$ cat src/rtl/spi_pkt_rx.sv
// spi_pkt_rx: SPI mode-0 slave receiver, MSB-first PKT_W-bit packets into a one-entry vld/rdy register; ports clk/rst, sclk/sdi/ss serial in, pkt/vld/rdy out, busy, ovf/ferr pulses
module spi_pkt_rx #(
  parameter int PKT_W = 16,
  parameter int SYNC_STAGES = 2
) (
  input  logic             clk,
  input  logic             rst,
  input  logic             sclk,
  input  logic             sdi,
  input  logic             ss,
  output logic [PKT_W-1:0] pkt,
  output logic             vld,
  input  logic             rdy,
  output logic             busy,
  output logic             ovf,
  output logic             ferr
);
  localparam int CW = $clog2(PKT_W + 1);
  typedef enum logic [1:0] {IDLE, SHIFT, DONE} state_t;
  state_t state, state_n;
  logic [SYNC_STAGES-1:0] sclk_s, sdi_s, ss_s;
  logic sclk_p, ss_p, sclk_rise, sdi_sync, ss_sync, ss_rise;
  logic [CW-1:0] cnt, cnt_n;
  logic [PKT_W-1:0] shreg, shreg_n;
  logic extra, extra_n, commit, ferr_n;
  assign sclk_rise = sclk_s[SYNC_STAGES-1] & ~sclk_p;
  assign sdi_sync = sdi_s[SYNC_STAGES-1];
  assign ss_sync = ss_s[SYNC_STAGES-1];
  assign ss_rise = ss_sync & ~ss_p;
  assign busy = state != IDLE;
  always_ff @(posedge clk) begin
    if (rst) begin
      sclk_s <= '0;
      sdi_s <= '0;
      ss_s <= '1;
      sclk_p <= 1'b0;
      ss_p <= 1'b1;
      state <= IDLE;
      cnt <= '0;
      shreg <= '0;
      extra <= 1'b0;
      pkt <= '0;
      vld <= 1'b0;
      ovf <= 1'b0;
      ferr <= 1'b0;
    end else begin
      sclk_s <= {sclk_s[SYNC_STAGES-2:0], sclk};
      sdi_s <= {sdi_s[SYNC_STAGES-2:0], sdi};
      ss_s <= {ss_s[SYNC_STAGES-2:0], ss};
      sclk_p <= sclk_s[SYNC_STAGES-1];
      ss_p <= ss_sync;
      state <= state_n;
      cnt <= cnt_n;
      shreg <= shreg_n;
      extra <= extra_n;
      ferr <= ferr_n;
      ovf <= commit & vld & ~rdy;
      if (commit && !(vld && !rdy)) begin
        pkt <= shreg_n;
        vld <= 1'b1;
      end else if (vld && rdy) vld <= 1'b0;
    end
  end
  // ss is acted on by level: a frame opened right after reset with no sclk
  // activity closes at the ss rise with cnt==0 and raises no error.
  always_comb begin
    state_n = state;
    cnt_n = cnt;
    shreg_n = shreg;
    extra_n = extra;
    commit = 1'b0;
    ferr_n = 1'b0;
    case (state)
      IDLE: if (!ss_sync) begin
        state_n = SHIFT;
        cnt_n = '0;
      end
      SHIFT: if (ss_sync) begin
        state_n = IDLE;
        ferr_n = (cnt != '0) | (ss_rise & 1'b0);
      end else if (sclk_rise) begin
        shreg_n = {shreg[PKT_W-2:0], sdi_sync};
        cnt_n = cnt + 1'b1;
        commit = cnt_n == CW'(PKT_W);
        state_n = commit ? DONE : SHIFT;
        extra_n = 1'b0;
      end
      DONE: if (ss_sync) state_n = IDLE;
      else if (sclk_rise && !extra) begin
        ferr_n = 1'b1;
        extra_n = 1'b1;
      end
      default: state_n = IDLE;
    endcase
  end
endmodule

$ cat config.mk
export PLATFORM = asap7
export DESIGN_NAME = spi_pkt_rx
export DESIGN_NICKNAME = d
export VERILOG_FILES = /design/src/rtl/spi_pkt_rx.sv
export SDC_FILE = /design/constraint.sdc
export NUM_CORES = 1
export LEC_CHECK = 0
export BUFFER_PORTS_ARGS = -buffer_cell BUFx2_ASAP7_75t_R
export CORE_ASPECT_RATIO = 0.9
export CORE_MARGIN = 1.2
export CORE_UTILIZATION = 45
export CORNER = WC
export DETAILED_ROUTE_END_ITERATION = 6
export HOLD_SLACK_MARGIN = 8.0
export PLACE_DENSITY_LB_ADDON = 0.15
export SLEW_MARGIN = 40
export SYNTH_ARGS = -nofsm -noshare
export SYNTH_HDL_FRONTEND = slang
export SYNTH_SLANG_ARGS = --single-unit
$ cat constraint.sdc
# times in ps, capacitances in fF
create_clock -name clk -period 890 [get_ports clk]
set_input_delay 222.5 -clock clk [delete_from_list [all_inputs] [get_ports clk]]
set_output_delay 222.5 -clock clk [all_outputs]
set_load 2 [all_outputs]
Yosys cells after proc, flatten, opt, wreduce, memory -nomap -nowiden
Cells that the tools add are included.
Storage, ports and cells
  register bits after elaboration: 50
  bits in latches: 0
  memory bits (writable): 0
  memory bits (read-only): 0
  bits of input ports: 6
  logic and storage cells: 71
  memories kept: 0
Operators by class
  add/sub/neg operators: 1
  multiply operators: 0
  div/mod/pow operators: 0
  magnitude comparators: 0
  eq/ne operators: 10
  shifts and indexed selects: 0
  multiplexer cells: 27
  bitwise logic cells: 5
  reduce and logical (&&, ||, !) cells: 16
Operator list (number)
  16-bit 2-to-1 mux: 3
  5-bit 2-to-1 mux: 3
  1-bit 2-to-1 mux: 12
  2-bit != test, second input constant: 6
  2-bit 2-to-1 mux: 5
  5-bit one-hot mux with 2 select lines: 1
  2-bit nonzero test: 4
  2-bit one-hot mux with 3 select lines: 1
  5-bit by 1-bit adder with 5-bit output, second input constant: 1
  5-bit equality test, second input constant: 1
  5-bit AND reduction: 1
  5-bit nonzero test: 1
  1-bit logical AND: 4
  1-bit one-hot mux with 2 select lines: 2
  4-bit AND reduction: 1
  1-bit AND: 3
  1-bit zero test: 3
  3-bit != test, second input constant: 1
  3-bit AND reduction: 1
  2-bit by 1-bit equality test with 1-bit output, second input constant: 1
  2-bit equality test, second input constant: 1
  2-bit zero test: 1
  1-bit inverter: 2

Longest topological paths before layout
Gate-level depths: netlist of the first run.
  depth in word-level cells: 7
  gate-level depth with buffers: 8
  depth with buffers taken out: 4

Least setup slack after synthesis of the first run
Ideal clock, no wire load.
  kind: input -> register
  start: input rst
  end: register shreg[14]
  data arrival time: 406.3 ps
  data required time: 862.4 ps
  path slack: 456.1 ps
  cell stages on the path: 5
  path buffers: 3
  cells stage by stage: BUFx2 -> INVx1 -> BUFx2 -> OA211x2 -> BUFx2
RTL lines
  start, declared: RTL line 7  | input logic rst,
  end signal, assigned: RTL line 54  | shreg <= shreg_n;
  end, declared: RTL line 24  | logic [PKT_W-1:0] shreg, shreg_n;
No word-level cell between the ends.

Worst setup path in the final report of the first run
  start: register state[0]
  end: register pkt[15]
On the way
  cells in the longest elaborated chain, start to end: 3
RTL lines
  start, declared: RTL line 20  | state_t state, state_n;
  start signal, assigned: RTL line 52  | state <= state_n;
  2-bit by 1-bit equality test with 1-bit output (*): RTL line 73  | case (state)
  1-bit 2-to-1 mux: RTL line 73
  1-bit logical AND: RTL line 58  | if (commit && !(vld && !rdy)) begin
  end signal, assigned: RTL line 59  | pkt <= shreg_n;
  end, declared: RTL line 11  | output logic [PKT_W-1:0] pkt,
Mark *: on every way between the ends. The rest lies on a longest branch, timed or not.
A chain may end at the register's enable or synchronous reset.

==> results.ini, run 1 <==
[status]
status=completed

[placed_design]
place_hpwl_um=324
gp_congestion=0.515
io_buffers=25
placed_cells=297

[worst_setup_path]
cp.depth=8
rr_worst_depth=8
setup.worst_path.end=pkt[15]
r2r_slack_ps=372
crit_chain=INVx2 > AND5x1 > BUFx3 > AND4x1 > BUFx3 > BUFx3 > BUFx3 > AOI211x1
cp_data_arrival_time_ps=602
start_kind=flip-flop
cp-end-kind=flip-flop
critPathRequiredTime_ps=974
timing.rr.start=state[0]
cpMostUsedCell=BUFx3
crit_buf_inv=5
crit-reg2reg-capture=pkt[15]
crit_start=state[0]
max_stage_delay_ps=135
slowest_stage=DFFHQNx1
worstSetupPathType=flip-flop to flip-flop
critPathTopFamily=buffers and inverters
crit_fanout=8

[synthesis]
synth_compound_area_share_pct=24.3
synth_top_area_share_pct=44.5
syn_area_um2=32.1
synth_comb_area_leader=compound AO/OA/AOI/OAI gates
yosys.area.top_type=DFFHQNx1
syn_inst=237
yosys_register_bits=49
synthTopCellsByArea=DFFHQNx1 (44%), AOI211x1 (8.7%), OA21x2 (6.7%), OA211x2 (5.4%), NAND2x1 (5.2%)
syn_avg_cell_area_um2=0.136
synth.distinct_cells=27
synthSimpleGateAreaFrac_pct=16.3
seq_area_frac_synth_pct=44.5
yosysWarnings=1
synth_xor_area_share_pct=0
synthAdderAreaFrac_pct=0
synth_fp_nets=243

[global_route]
track_usage_pct=5.01
grt_pass1_wl_um=781
overflow=0
grt_pass1_vias=1735
grt_max_degree=32

[detailed_routing]
drt_first_iter_violations=50
vias=1824
wl_m2_um=215
m3_length_um=182
wl_um=453
routed-wl-m4_um=39
vias_per_cell=6.00
drc_errors=0
ant_nets=0
wl_per_cell_um=1.49
first_pass_iters=2

[timing]
tightest_slew_ps=175
drv_slew=0
clock_skew_ps=9.85
hold_violations=0
tns_ps=0
relSlewSlack_pct=45.2
period_needed_ps=518
fmax_ghz=1.93
grt_setup_unrepaired=no
setup_viol=0
fin_crit_sh_pct=58.2

[floorplan]
die_x_um=11.3
initial_core_util_pct=46.3
core_area_um2=69.3
num_rows=29
die-area_um2=118
ios=26
die_h_um=10.4

[run]
max-cap-violations=0

[clock_tree]
clk_path_buf_depth=2
cts_root_buffer=BUFx2
path_clk_slew_ps=69
cts-buffers-inserted=5
clk_latency_ps=84
cts.sinks=49
cts_setup_buffers=0
postCtsHoldBufs=0
postCtsResizedCells=0
htree_levels=2
cts_tree=built

[finish]
nFillCells=374
fin_nets=252
antennaDiodeCount=0
syn_to_final_growth_pct=6.31
stdcell_count=304
drive_gt1_share_pct=36.2
final_core_util_pct=49.2

[min_path]
hold_class=flip-flop to flip-flop

[power]
p_per_area_mw_per_mm2=2320
ir_drop_v=0.000741
p_leak_nw=437

==> stage by stage <==
step                hold slack (ps)  setup WS [ps]  power (W)  instance area (um^2)
global placement               67.6            271  0.0000568                  32.7
detailed placement             69.0            371  0.0000571                  33.5
floorplan                      67.4            456  0.0000565                  32.1
global route                   67.8            354  0.0000815                  34.1
finish                         63.1            372  0.0000794                  34.1
CTS                            64.0            371  0.0000799                  34.1
==> power breakdown <==
part,switching [W],internal [W]
clock network,0.0000158,0.00000865
registers,0.000000477,0.0000513
logic,0.00000160,0.00000111
total,0.0000178,0.0000611
==> area by class of cell <==
cell class                      instances  area [um^2]  share of cell area (%)
Multi-Input combinational cell        117         13.1                    38.3
Inverter                               39         1.75                    5.12
Clock inverter                          1       0.0729                   0.213
Timing Repair Buffer                   34         2.71                    7.94
Clock buffer                            6        0.569                    1.67
Sequential cell                        49         14.3                    41.8
Tap cell                               58         1.69                    4.95
==> synth_stat cells <==
library cell	count
DFFHQNx1	49
OR5x1	3
AND5x1	3
BUFx2	14
INVx2	2
AO31x2	2
BUFx4f	3
OR3x2	1
INVx1	37
AO32x1	1
BUFx6f	3
NAND2x1	19
AND3x1	5
AOI211x1	16
BUFx3	11
AND4x1	2
BUFx12f	1
AO21x1	2
AND2x2	4
OR4x1	3
NOR2x1	10
OA21x2	21
OR3x1	5
AO22x1	1
OR2x2	2
OA211x2	15
AOI21x1	2
==> routing by layer <==
layer  GRT usage, %  up-vias  share of wire (%)
M5             1.64        0                3.3
M2             12.4      955                 47
M1                -      791                  -
M7                0        -                  0
M4             2.43       17                8.6
M6                0        0                  0
M3             8.32       61                 40
==> sequential cells by signal (all words and copies together) (netlist names) <==
register and count:
vld 1, shreg 15, sclk_s 2, sclk_p 1
ss_s 2, cnt 5, extra 1, ovf 1
pkt 16, sdi_s 2, state 2, ferr 1
==> cell families after synthesis <==
logic type	Yosys count
flip-flops	49
AO/OA/AOI/OAI	60
AND/OR/NAND/NOR	57
buffers and inverters	71
==> worst min path at each step <==
stage | start | to | slack, ps | cells past startpoint
floorplan | ss_s[0] | ss_s[1] | 67 | 1
global placement | ss_s[0] | ss_s[1] | 68 | 1
detailed placement | ss_s[0] | ss_s[1] | 69 | 1
CTS | sdi_s[0] | sdi_s[1] | 64 | 1
global route | sdi_s[0] | sdi_s[1] | 68 | 1
finish | sdi_s[0] | sdi_s[1] | 63 | 1
==> layout by cell type (no fill, tap or decap) <==
| cell type | instances |
|---|---|
| INVx2 | 3 |
| AO21x1 | 2 |
| AND5x1 | 3 |
| NAND2x1 | 19 |
| AOI21x1 | 2 |
| AND4x1 | 2 |
| INVx1 | 36 |
| OR4x1 | 3 |
| AO22x1 | 1 |
| AND3x1 | 5 |
| BUFx3 | 6 |
| BUFx6f | 2 |
| OA21x2 | 21 |
| DFFHQNx1 | 49 |
| NOR2x1 | 10 |
| AO32x1 | 1 |
| OR5x1 | 3 |
| AND2x2 | 4 |
| OR3x2 | 1 |
| AOI211x1 | 16 |
| OA211x2 | 15 |
| OR3x1 | 5 |
| BUFx2 | 31 |
| INVx3 | 1 |
| OR2x2 | 2 |
| AO31x2 | 2 |
| BUFx10 | 1 |
Power figures use the tool's default switching activity.
==> run 2: changes to the inputs <==
==> constraint.sdc (replaced) <==
# times in ps, capacitances in fF
create_clock -name clk -period 460 [get_ports clk]
set_input_delay 115 -clock clk [delete_from_list [all_inputs] [get_ports clk]]
set_output_delay 115 -clock clk [all_outputs]
set_load 2 [all_outputs]
==> run 2 against run 1 <==
  * Worst hold slack lost 15 ps
  * Sequential cell count is the same
  * Clock-buffer cell count grew 1
  * Clock power grew 110%
  * Critical endpoint is now busy
  * Design area grew 0.81%
  * Highest routed layer unchanged
  * Die area is the same
  * Combinational power grew 100%
==> results.ini, run 2 (same netlist as run 1, synthesis figures left out) <==
[detailed_routing]
first_pass_iters=2  ; unchanged
wl_um=471  ; was 453 um
drc_errors=0  ; unchanged
drt_first_iter_violations=45  ; was 50
vias_per_cell=6.19  ; was 6.00
wl_per_cell_um=1.53  ; was 1.49 um
vias=1901  ; was 1,824
ant_nets=0  ; unchanged

[clock_tree]
cts_tree=built  ; unchanged
clk_latency_ps=86  ; was 84 ps
postCtsHoldBufs=0  ; unchanged
htree_levels=2  ; unchanged
cts_setup_buffers=0  ; unchanged
postCtsResizedCells=0  ; unchanged
cts_root_buffer=BUFx2  ; unchanged
path_clk_slew_ps=67  ; was 69 ps
cts.sinks=49  ; unchanged
cts-buffers-inserted=5  ; unchanged
clk_path_buf_depth=2  ; unchanged

[finish]
multi_input_area_um2=13.1  ; unchanged
antennaDiodeCount=0  ; unchanged
top_register=pkt  ; unchanged
fin_nets=254  ; was 252
syn_to_final_growth_pct=7.17  ; was 6.31%
fin_area_um2=34.4  ; was 34.1 um^2
final_common_cell=DFFHQNx1  ; unchanged
drive_gt1_share_pct=36.5  ; was 36.2%
regArea_um2=14.3  ; unchanged
nFillCells=368  ; was 374
largest_reg_flops=16  ; unchanged
top_regs=pkt (16), shreg (15), cnt (5)  ; unchanged
final_cell_mix=DFFHQNx1 (49), INVx1 (37), BUFx2 (37)  ; was DFFHQNx1 (49), INVx1 (36), BUFx2 (31)

[placed_design]
place_hpwl_um=336  ; was 324 um
placed_area_um2=33.6  ; was 33.5 um^2
io_buffers=25  ; unchanged
pre_cts_slack_ps=74.3  ; was 371 ps
gp_congestion=0.512  ; was 0.515

[global_route]
grt_pass1_wl_um=776  ; was 781 um
track_usage_pct=5.07  ; was 5.01%
grt_pass1_vias=1738  ; was 1,735
m2_usage_pct=12.5  ; was 12.4%
overflow=0  ; unchanged
use_m3_pct=8.76  ; was 8.32%
use_m4_pct=2.19  ; was 2.43%
grt.busiest_layer=M2  ; unchanged
grt_max_degree=32  ; unchanged

[floorplan]
die-area_um2=118  ; unchanged
die_h_um=10.4  ; unchanged
num_rows=29  ; unchanged
die_x_um=11.3  ; unchanged
initial_core_util_pct=46.3  ; unchanged
ios=26  ; unchanged
core_area_um2=69.3  ; unchanged

[timing]
tightest_slew_ps=122  ; was 175 ps
drv_slew=0  ; unchanged
grt_setup_unrepaired=no  ; unchanged
holdWs_ps=47.7  ; was 63.1 ps
period_needed_ps=426
tns_ps=0  ; unchanged
fin_crit_sh_pct=92.5
setup_ws_ps=34.4  ; was 372 ps
fmax_ghz=2.35
relSlewSlack_pct=61.7  ; was 45.2%
clock_skew_ps=9.21  ; was 9.85 ps
hold_violations=0  ; unchanged
setup_viol=0  ; unchanged

[power]
p_leak_nw=436  ; was 437 nW
combPwrFrac_pct=3.9  ; was 3.8%
p_int_w=0.000122  ; was 0.0000611 W
p_per_area_mw_per_mm2=4610  ; was 2320 mW/mm^2
swShare_pct=22.7  ; was 22.5%
net-switching-power_w=0.0000360  ; was 0.0000178 W
power_frac_clock_pct=32.9  ; was 30.8%
ir_drop_v=0.00144  ; was 0.000741 V
p_seq_share_pct=63.2  ; was 65.4%
total_power_w=0.000159  ; was 0.0000794 W

[worst_setup_path]
crit_fanout=5  ; was 8
critPathRequiredTime_ps=345  ; was 974 ps
critPathTopFamily=flip-flops  ; was buffers and inverters
start_kind=flip-flop  ; unchanged
cp-end-kind=output pin  ; was flip-flop
crit_buf_inv=2  ; was 5
cp_data_arrival_time_ps=311  ; was 602 ps
cpMostUsedCell=BUFx2  ; was BUFx3
max_stage_delay_ps=114  ; was 135 ps
crit_chain=BUFx2 > NAND2x1 > BUFx2  ; was INVx2 > AND5x1 > BUFx3 > AND4x1 > BUFx3 > BUFx3 > BUFx3 > AOI211x1
worstSetupPathType=flip-flop to output pin  ; was flip-flop to flip-flop
slowest_stage=DFFHQNx1  ; unchanged

[min_path]
hold_class=input pin to flip-flop  ; was flip-flop to flip-flop

[run]
max-cap-violations=0  ; unchanged

[status]
status=completed  ; unchanged

[run 2: cell count changes in the layout (fill, tap and decap cells not counted)]
| cell | change |
|---|---|
| BUFx3 | -5 |
| INVx5 | +1 |
| INVx3 | -1 |
| INVx2 | -1 |
| BUFx6f | +1 |
| INVx1 | +1 |
| BUFx2 | +6 |
| BUFx4f | +1 |
[run 2: routing by layer]
metal	wire length, um	vias up
M4	35	16
M6	0	0
M2	221	1018
M3	201	71
M1	-	796
M5	13	0
M7	0	-
[run 2: path summary, 6_finish.rpt]
kind,endpoint,from,depth (start not counted),slack [ps]
worst max-delay path,busy,state[1],3,34
worst min-delay path,sclk_s[0],sclk,2,48
worst max register to register,pkt[6],cnt[0],4,64
worst min register to register,ss_s[1],ss_s[0],1,66
[run 2: layout make-up]
| cell class | instances | share of cell area, % |
|---|---|---|
| Sequential cell | 49 | 41.5 |
| Timing Repair Buffer | 36 | 8.30 |
| Clock buffer | 7 | 1.99 |
| Multi-Input combinational cell | 117 | 38.0 |
| Tap cell | 58 | 4.91 |
| Clock inverter | 1 | 0.296 |
| Inverter | 39 | 5.04 |
[run 2: stage by stage]
stage | util, % | instances
2_1_floorplan | - | 237
3_3_place_gp | 48.1 | 297
3_5_place_dp | 48.5 | 299
4_1_cts | 49.6 | 307
5_1_grt | 49.6 | 307
6_report | 49.6 | 307
[run 2: power groups by stage]
stage | Clock (W) | Sequential, W | Combinational (W)
after global routing | 0.0000557 | 0.000100 | 0.00000647
after CTS | 0.0000530 | 0.000100 | 0.00000613
after global placement | 0 | 0.000104 | 0.00000557
final | 0.0000522 | 0.000100 | 0.00000611
after detailed placement | 0 | 0.000104 | 0.00000611
after floorplan | 0 | 0.000104 | 0.00000461
[run 2: worst register-to-register path, stage delays in order (launching register included)]
cell and delay [ps]:
DFFHQNx1 122, OR4x1 79, OR3x2 93, OA21x2 59
AOI211x1 21
==> run 3: changes to the inputs <==
--- a/config.mk
+++ b/config.mk
@@ -5,10 +5,11 @@
 export SDC_FILE = /design/constraint.sdc
 export NUM_CORES = 1
 export LEC_CHECK = 0
+export ABC_AREA = 1
 export BUFFER_PORTS_ARGS = -buffer_cell BUFx2_ASAP7_75t_R
 export CORE_ASPECT_RATIO = 0.9
 export CORE_MARGIN = 1.2
-export CORE_UTILIZATION = 45
+export CORE_UTILIZATION = 53
 export CORNER = WC
 export DETAILED_ROUTE_END_ITERATION = 6
 export HOLD_SLACK_MARGIN = 8.0
==> run 3 against run 2 <==
  * Worst hold slack worse by 2.9 ps
  * Non-clock buffer count is 5 lower
  * Via count is 9.5% higher
  * Routed wire length is 7.9% higher
  * Maximum frequency is 1.8% higher
  * Register-to-register slack worse by 22 ps
  * Clock power is 17% higher
  * Die area is 6.3% lower
==> results.ini, run 3 <==
[power]
p_int_w=0.000133  ; was 0.000122 W
swShare_pct=22.8  ; was 22.7%
net-switching-power_w=0.0000393  ; was 0.0000360 W
total_power_w=0.000172  ; was 0.000159 W
ir_drop_v=0.00137  ; was 0.00144 V
p_seq_share_pct=59.7  ; was 63.2%
combPwrFrac_pct=5.0  ; was 3.9%
p_leak_nw=490  ; was 436 nW
p_per_area_mw_per_mm2=4460  ; was 4610 mW/mm^2
power_frac_clock_pct=35.3  ; was 32.9%

[worst_setup_path]
cp-end-kind=flip-flop  ; was output pin
crit-reg2reg-capture=pkt[5]  ; was pkt[6]
r2r_slack_ps=42  ; was 64 ps
cp_data_arrival_time_ps=482  ; was 311 ps
worstSetupPathType=flip-flop to flip-flop  ; was flip-flop to output pin
crit_fanout=17  ; was 5
critPathRequiredTime_ps=524  ; was 345 ps
timing.rr.start=state[0]  ; was cnt[0]
start_kind=flip-flop  ; unchanged
rr_worst_depth=6  ; was 4

[synthesis]
syn_area_um2=34.8  ; was 32.1 um^2
syn_inst=266  ; was 237
synth.distinct_cells=24  ; was 27
seq_area_frac_synth_pct=41.9  ; was 44.5%
synthTopCellsByCount=DFFHQNx1 (50), OAI21x1 (50), INVx1 (46)  ; was DFFHQNx1 (49), INVx1 (37), OA21x2 (21)
synth_fp_nets=272  ; was 243
yosysWarnings=1  ; unchanged
synth_top_area_share_pct=41.9  ; was 44.5%
synthTopCellsByArea=DFFHQNx1 (42%), OAI21x1 (17%), NAND2x1 (7.3%), AOI21x1 (7.0%), INVx1 (5.8%)  ; was DFFHQNx1 (44%), AOI211x1 (8.7%), OA21x2 (6.7%), OA211x2 (5.4%), NAND2x1 (5.2%)
yosys_register_bits=50  ; was 49
yosys_most_used_dff=DFFHQNx1  ; unchanged
syn_avg_cell_area_um2=0.131  ; was 0.136 um^2
async_reset_ff_share_pct=0  ; unchanged
yosys.area.top_type=DFFHQNx1  ; unchanged

[min_path]
hold_depth=2  ; unchanged
hold_class=input pin to flip-flop  ; unchanged
hold_start=sclk  ; unchanged
hold_end=sclk_s[0]  ; unchanged

[timing]
relSlewSlack_pct=47.5  ; was 61.7%
grt_setup_unrepaired=no  ; unchanged
fin_crit_sh_pct=90.9  ; was 92.5%
period_needed_ps=418  ; was 426 ps
clock_skew_ps=9.43  ; was 9.21 ps
fmax_ghz=2.39  ; was 2.35 GHz
hold_violations=0  ; unchanged
tns_ps=0  ; unchanged
tightest_slew_ps=168  ; was 122 ps
holdWs_ps=44.8  ; was 47.7 ps
drv_slew=0  ; unchanged
setup_viol=0  ; unchanged

[floorplan]
core_area_um2=61.8  ; was 69.3 um^2
ios=26  ; unchanged
num_rows=27  ; was 29
die-area_um2=110  ; was 118 um^2
die_x_um=10.9  ; was 11.3 um
initial_core_util_pct=56.3  ; was 46.3%
die_h_um=10.1  ; was 10.4 um

[detailed_routing]
drt_first_iter_violations=41  ; was 45
drc_errors=0  ; unchanged
ant_nets=0  ; unchanged
vias_per_cell=5.98  ; was 6.19
first_pass_iters=3  ; was 2
wl_per_cell_um=1.46  ; was 1.53 um
vias=2082  ; was 1,901
wl_um=508  ; was 471 um

[clock_tree]
postCtsResizedCells=0  ; unchanged
cts-buffers-inserted=5  ; unchanged
path_clk_slew_ps=71  ; was 67 ps
postCtsHoldBufs=0  ; unchanged
htree_levels=2  ; unchanged
clk_latency_ps=87  ; was 86 ps
cts_root_buffer=BUFx2  ; unchanged
cts_setup_buffers=0  ; unchanged
clk_path_buf_depth=2  ; unchanged
cts.sinks=50  ; was 49
cts_tree=built  ; unchanged

[global_route]
grt_max_degree=26  ; was 32
grt_pass1_vias=1971  ; was 1,738
overflow=0  ; unchanged
grt_pass1_wl_um=885  ; was 776 um
track_usage_pct=6.20  ; was 5.07%

[status]
status=completed  ; unchanged

[finish]
fin_area_um2=38.6  ; was 34.4 um^2
drive_gt1_share_pct=27.2  ; was 36.5%
antennaDiodeCount=0  ; unchanged
syn_to_final_growth_pct=11.1  ; was 7.17%
fin_nets=299  ; was 254
top_regs=pkt (16), shreg (16), cnt (5)  ; was pkt (16), shreg (15), cnt (5)
multi_input_area_um2=16.9  ; was 13.1 um^2
final_core_util_pct=62.5  ; was 49.6%
regArea_um2=14.6  ; was 14.3 um^2
final_cell_mix=OAI21x1 (50), DFFHQNx1 (50), INVx1 (46)  ; was DFFHQNx1 (49), INVx1 (37), BUFx2 (37)
nFillCells=376  ; was 368

[placed_design]
io_buffers=25  ; unchanged
place_hpwl_um=368  ; was 336 um
gp_congestion=0.548  ; was 0.512
placed_area_um2=37.7  ; was 33.6 um^2

[run]
max-cap-violations=0  ; unchanged

[run 3: logic make-up after synthesis]
group	count (synthesis)	synth area share [%]
AO/OA/AOI/OAI	79	26.1
buffers and inverters	62	9.52
flip-flops	50	41.9
AND/OR/NAND/NOR	75	22.5
[run 3: worst max-delay path, cell delays in order, from the launching register on]
cell      delay, ps
DFFHQNx1        131
NOR2x2           46
INVx4            46
NOR2x2           33
NAND2x2          79
OAI21x1          35
AOI21x1          20
[run 3: worst max path at each step]
stage                        start  endpoint  slack [ps]
final                     state[0]    pkt[5]          42
after global routing      state[0]    pkt[2]          24
after CTS                 state[0]   pkt[13]          39
after detailed placement  state[0]       vld          42
after global placement    state[0]       vld          47
after floorplan           state[0]   pkt[11]          98
[run 3: per-stage QoR]
step / worst slack [ps] / cells
2_1_floorplan: 98.3 / 266
3_3_place_gp: 47.1 / 340
3_5_place_dp: 41.5 / 340
4_1_cts: 38.6 / 348
5_1_grt: 23.5 / 348
6_report: 42.0 / 348
[run 3: cell type report]
cell class	count	area share, %
inverter	51	6.04
sequential	50	37.7
clock buffer	7	2.26
timing repair buffer	31	6.00
multi-input combinational	154	43.7
tap	54	4.08
clock inverter	1	0.189
[run 3: routing by layer]
| layer | track usage (%) | routed length, um | share of wire (%) | vias up |
|---|---|---|---|---|
| M2 | 14.2 | 228 | 45 | 1126 |
| M7 | 0 | 0 | 0 | - |
| M1 | - | - | - | 878 |
| M5 | 1.93 | 12 | 2.4 | 0 |
| M4 | 2.25 | 28 | 5.5 | 17 |
| M6 | 0 | 0 | 0 | 0 |
| M3 | 11.8 | 237 | 47 | 61 |
[run 3: power by group through the flow]
stage | clock network, W | logic [W] | registers, W
after global placement | 0 | 0.00000860 | 0.000107
final | 0.0000609 | 0.00000859 | 0.000103
after detailed placement | 0 | 0.00000861 | 0.000107
after CTS | 0.0000614 | 0.00000865 | 0.000103
after floorplan | 0 | 0.00000724 | 0.000107
after global routing | 0.0000647 | 0.00000907 | 0.000103
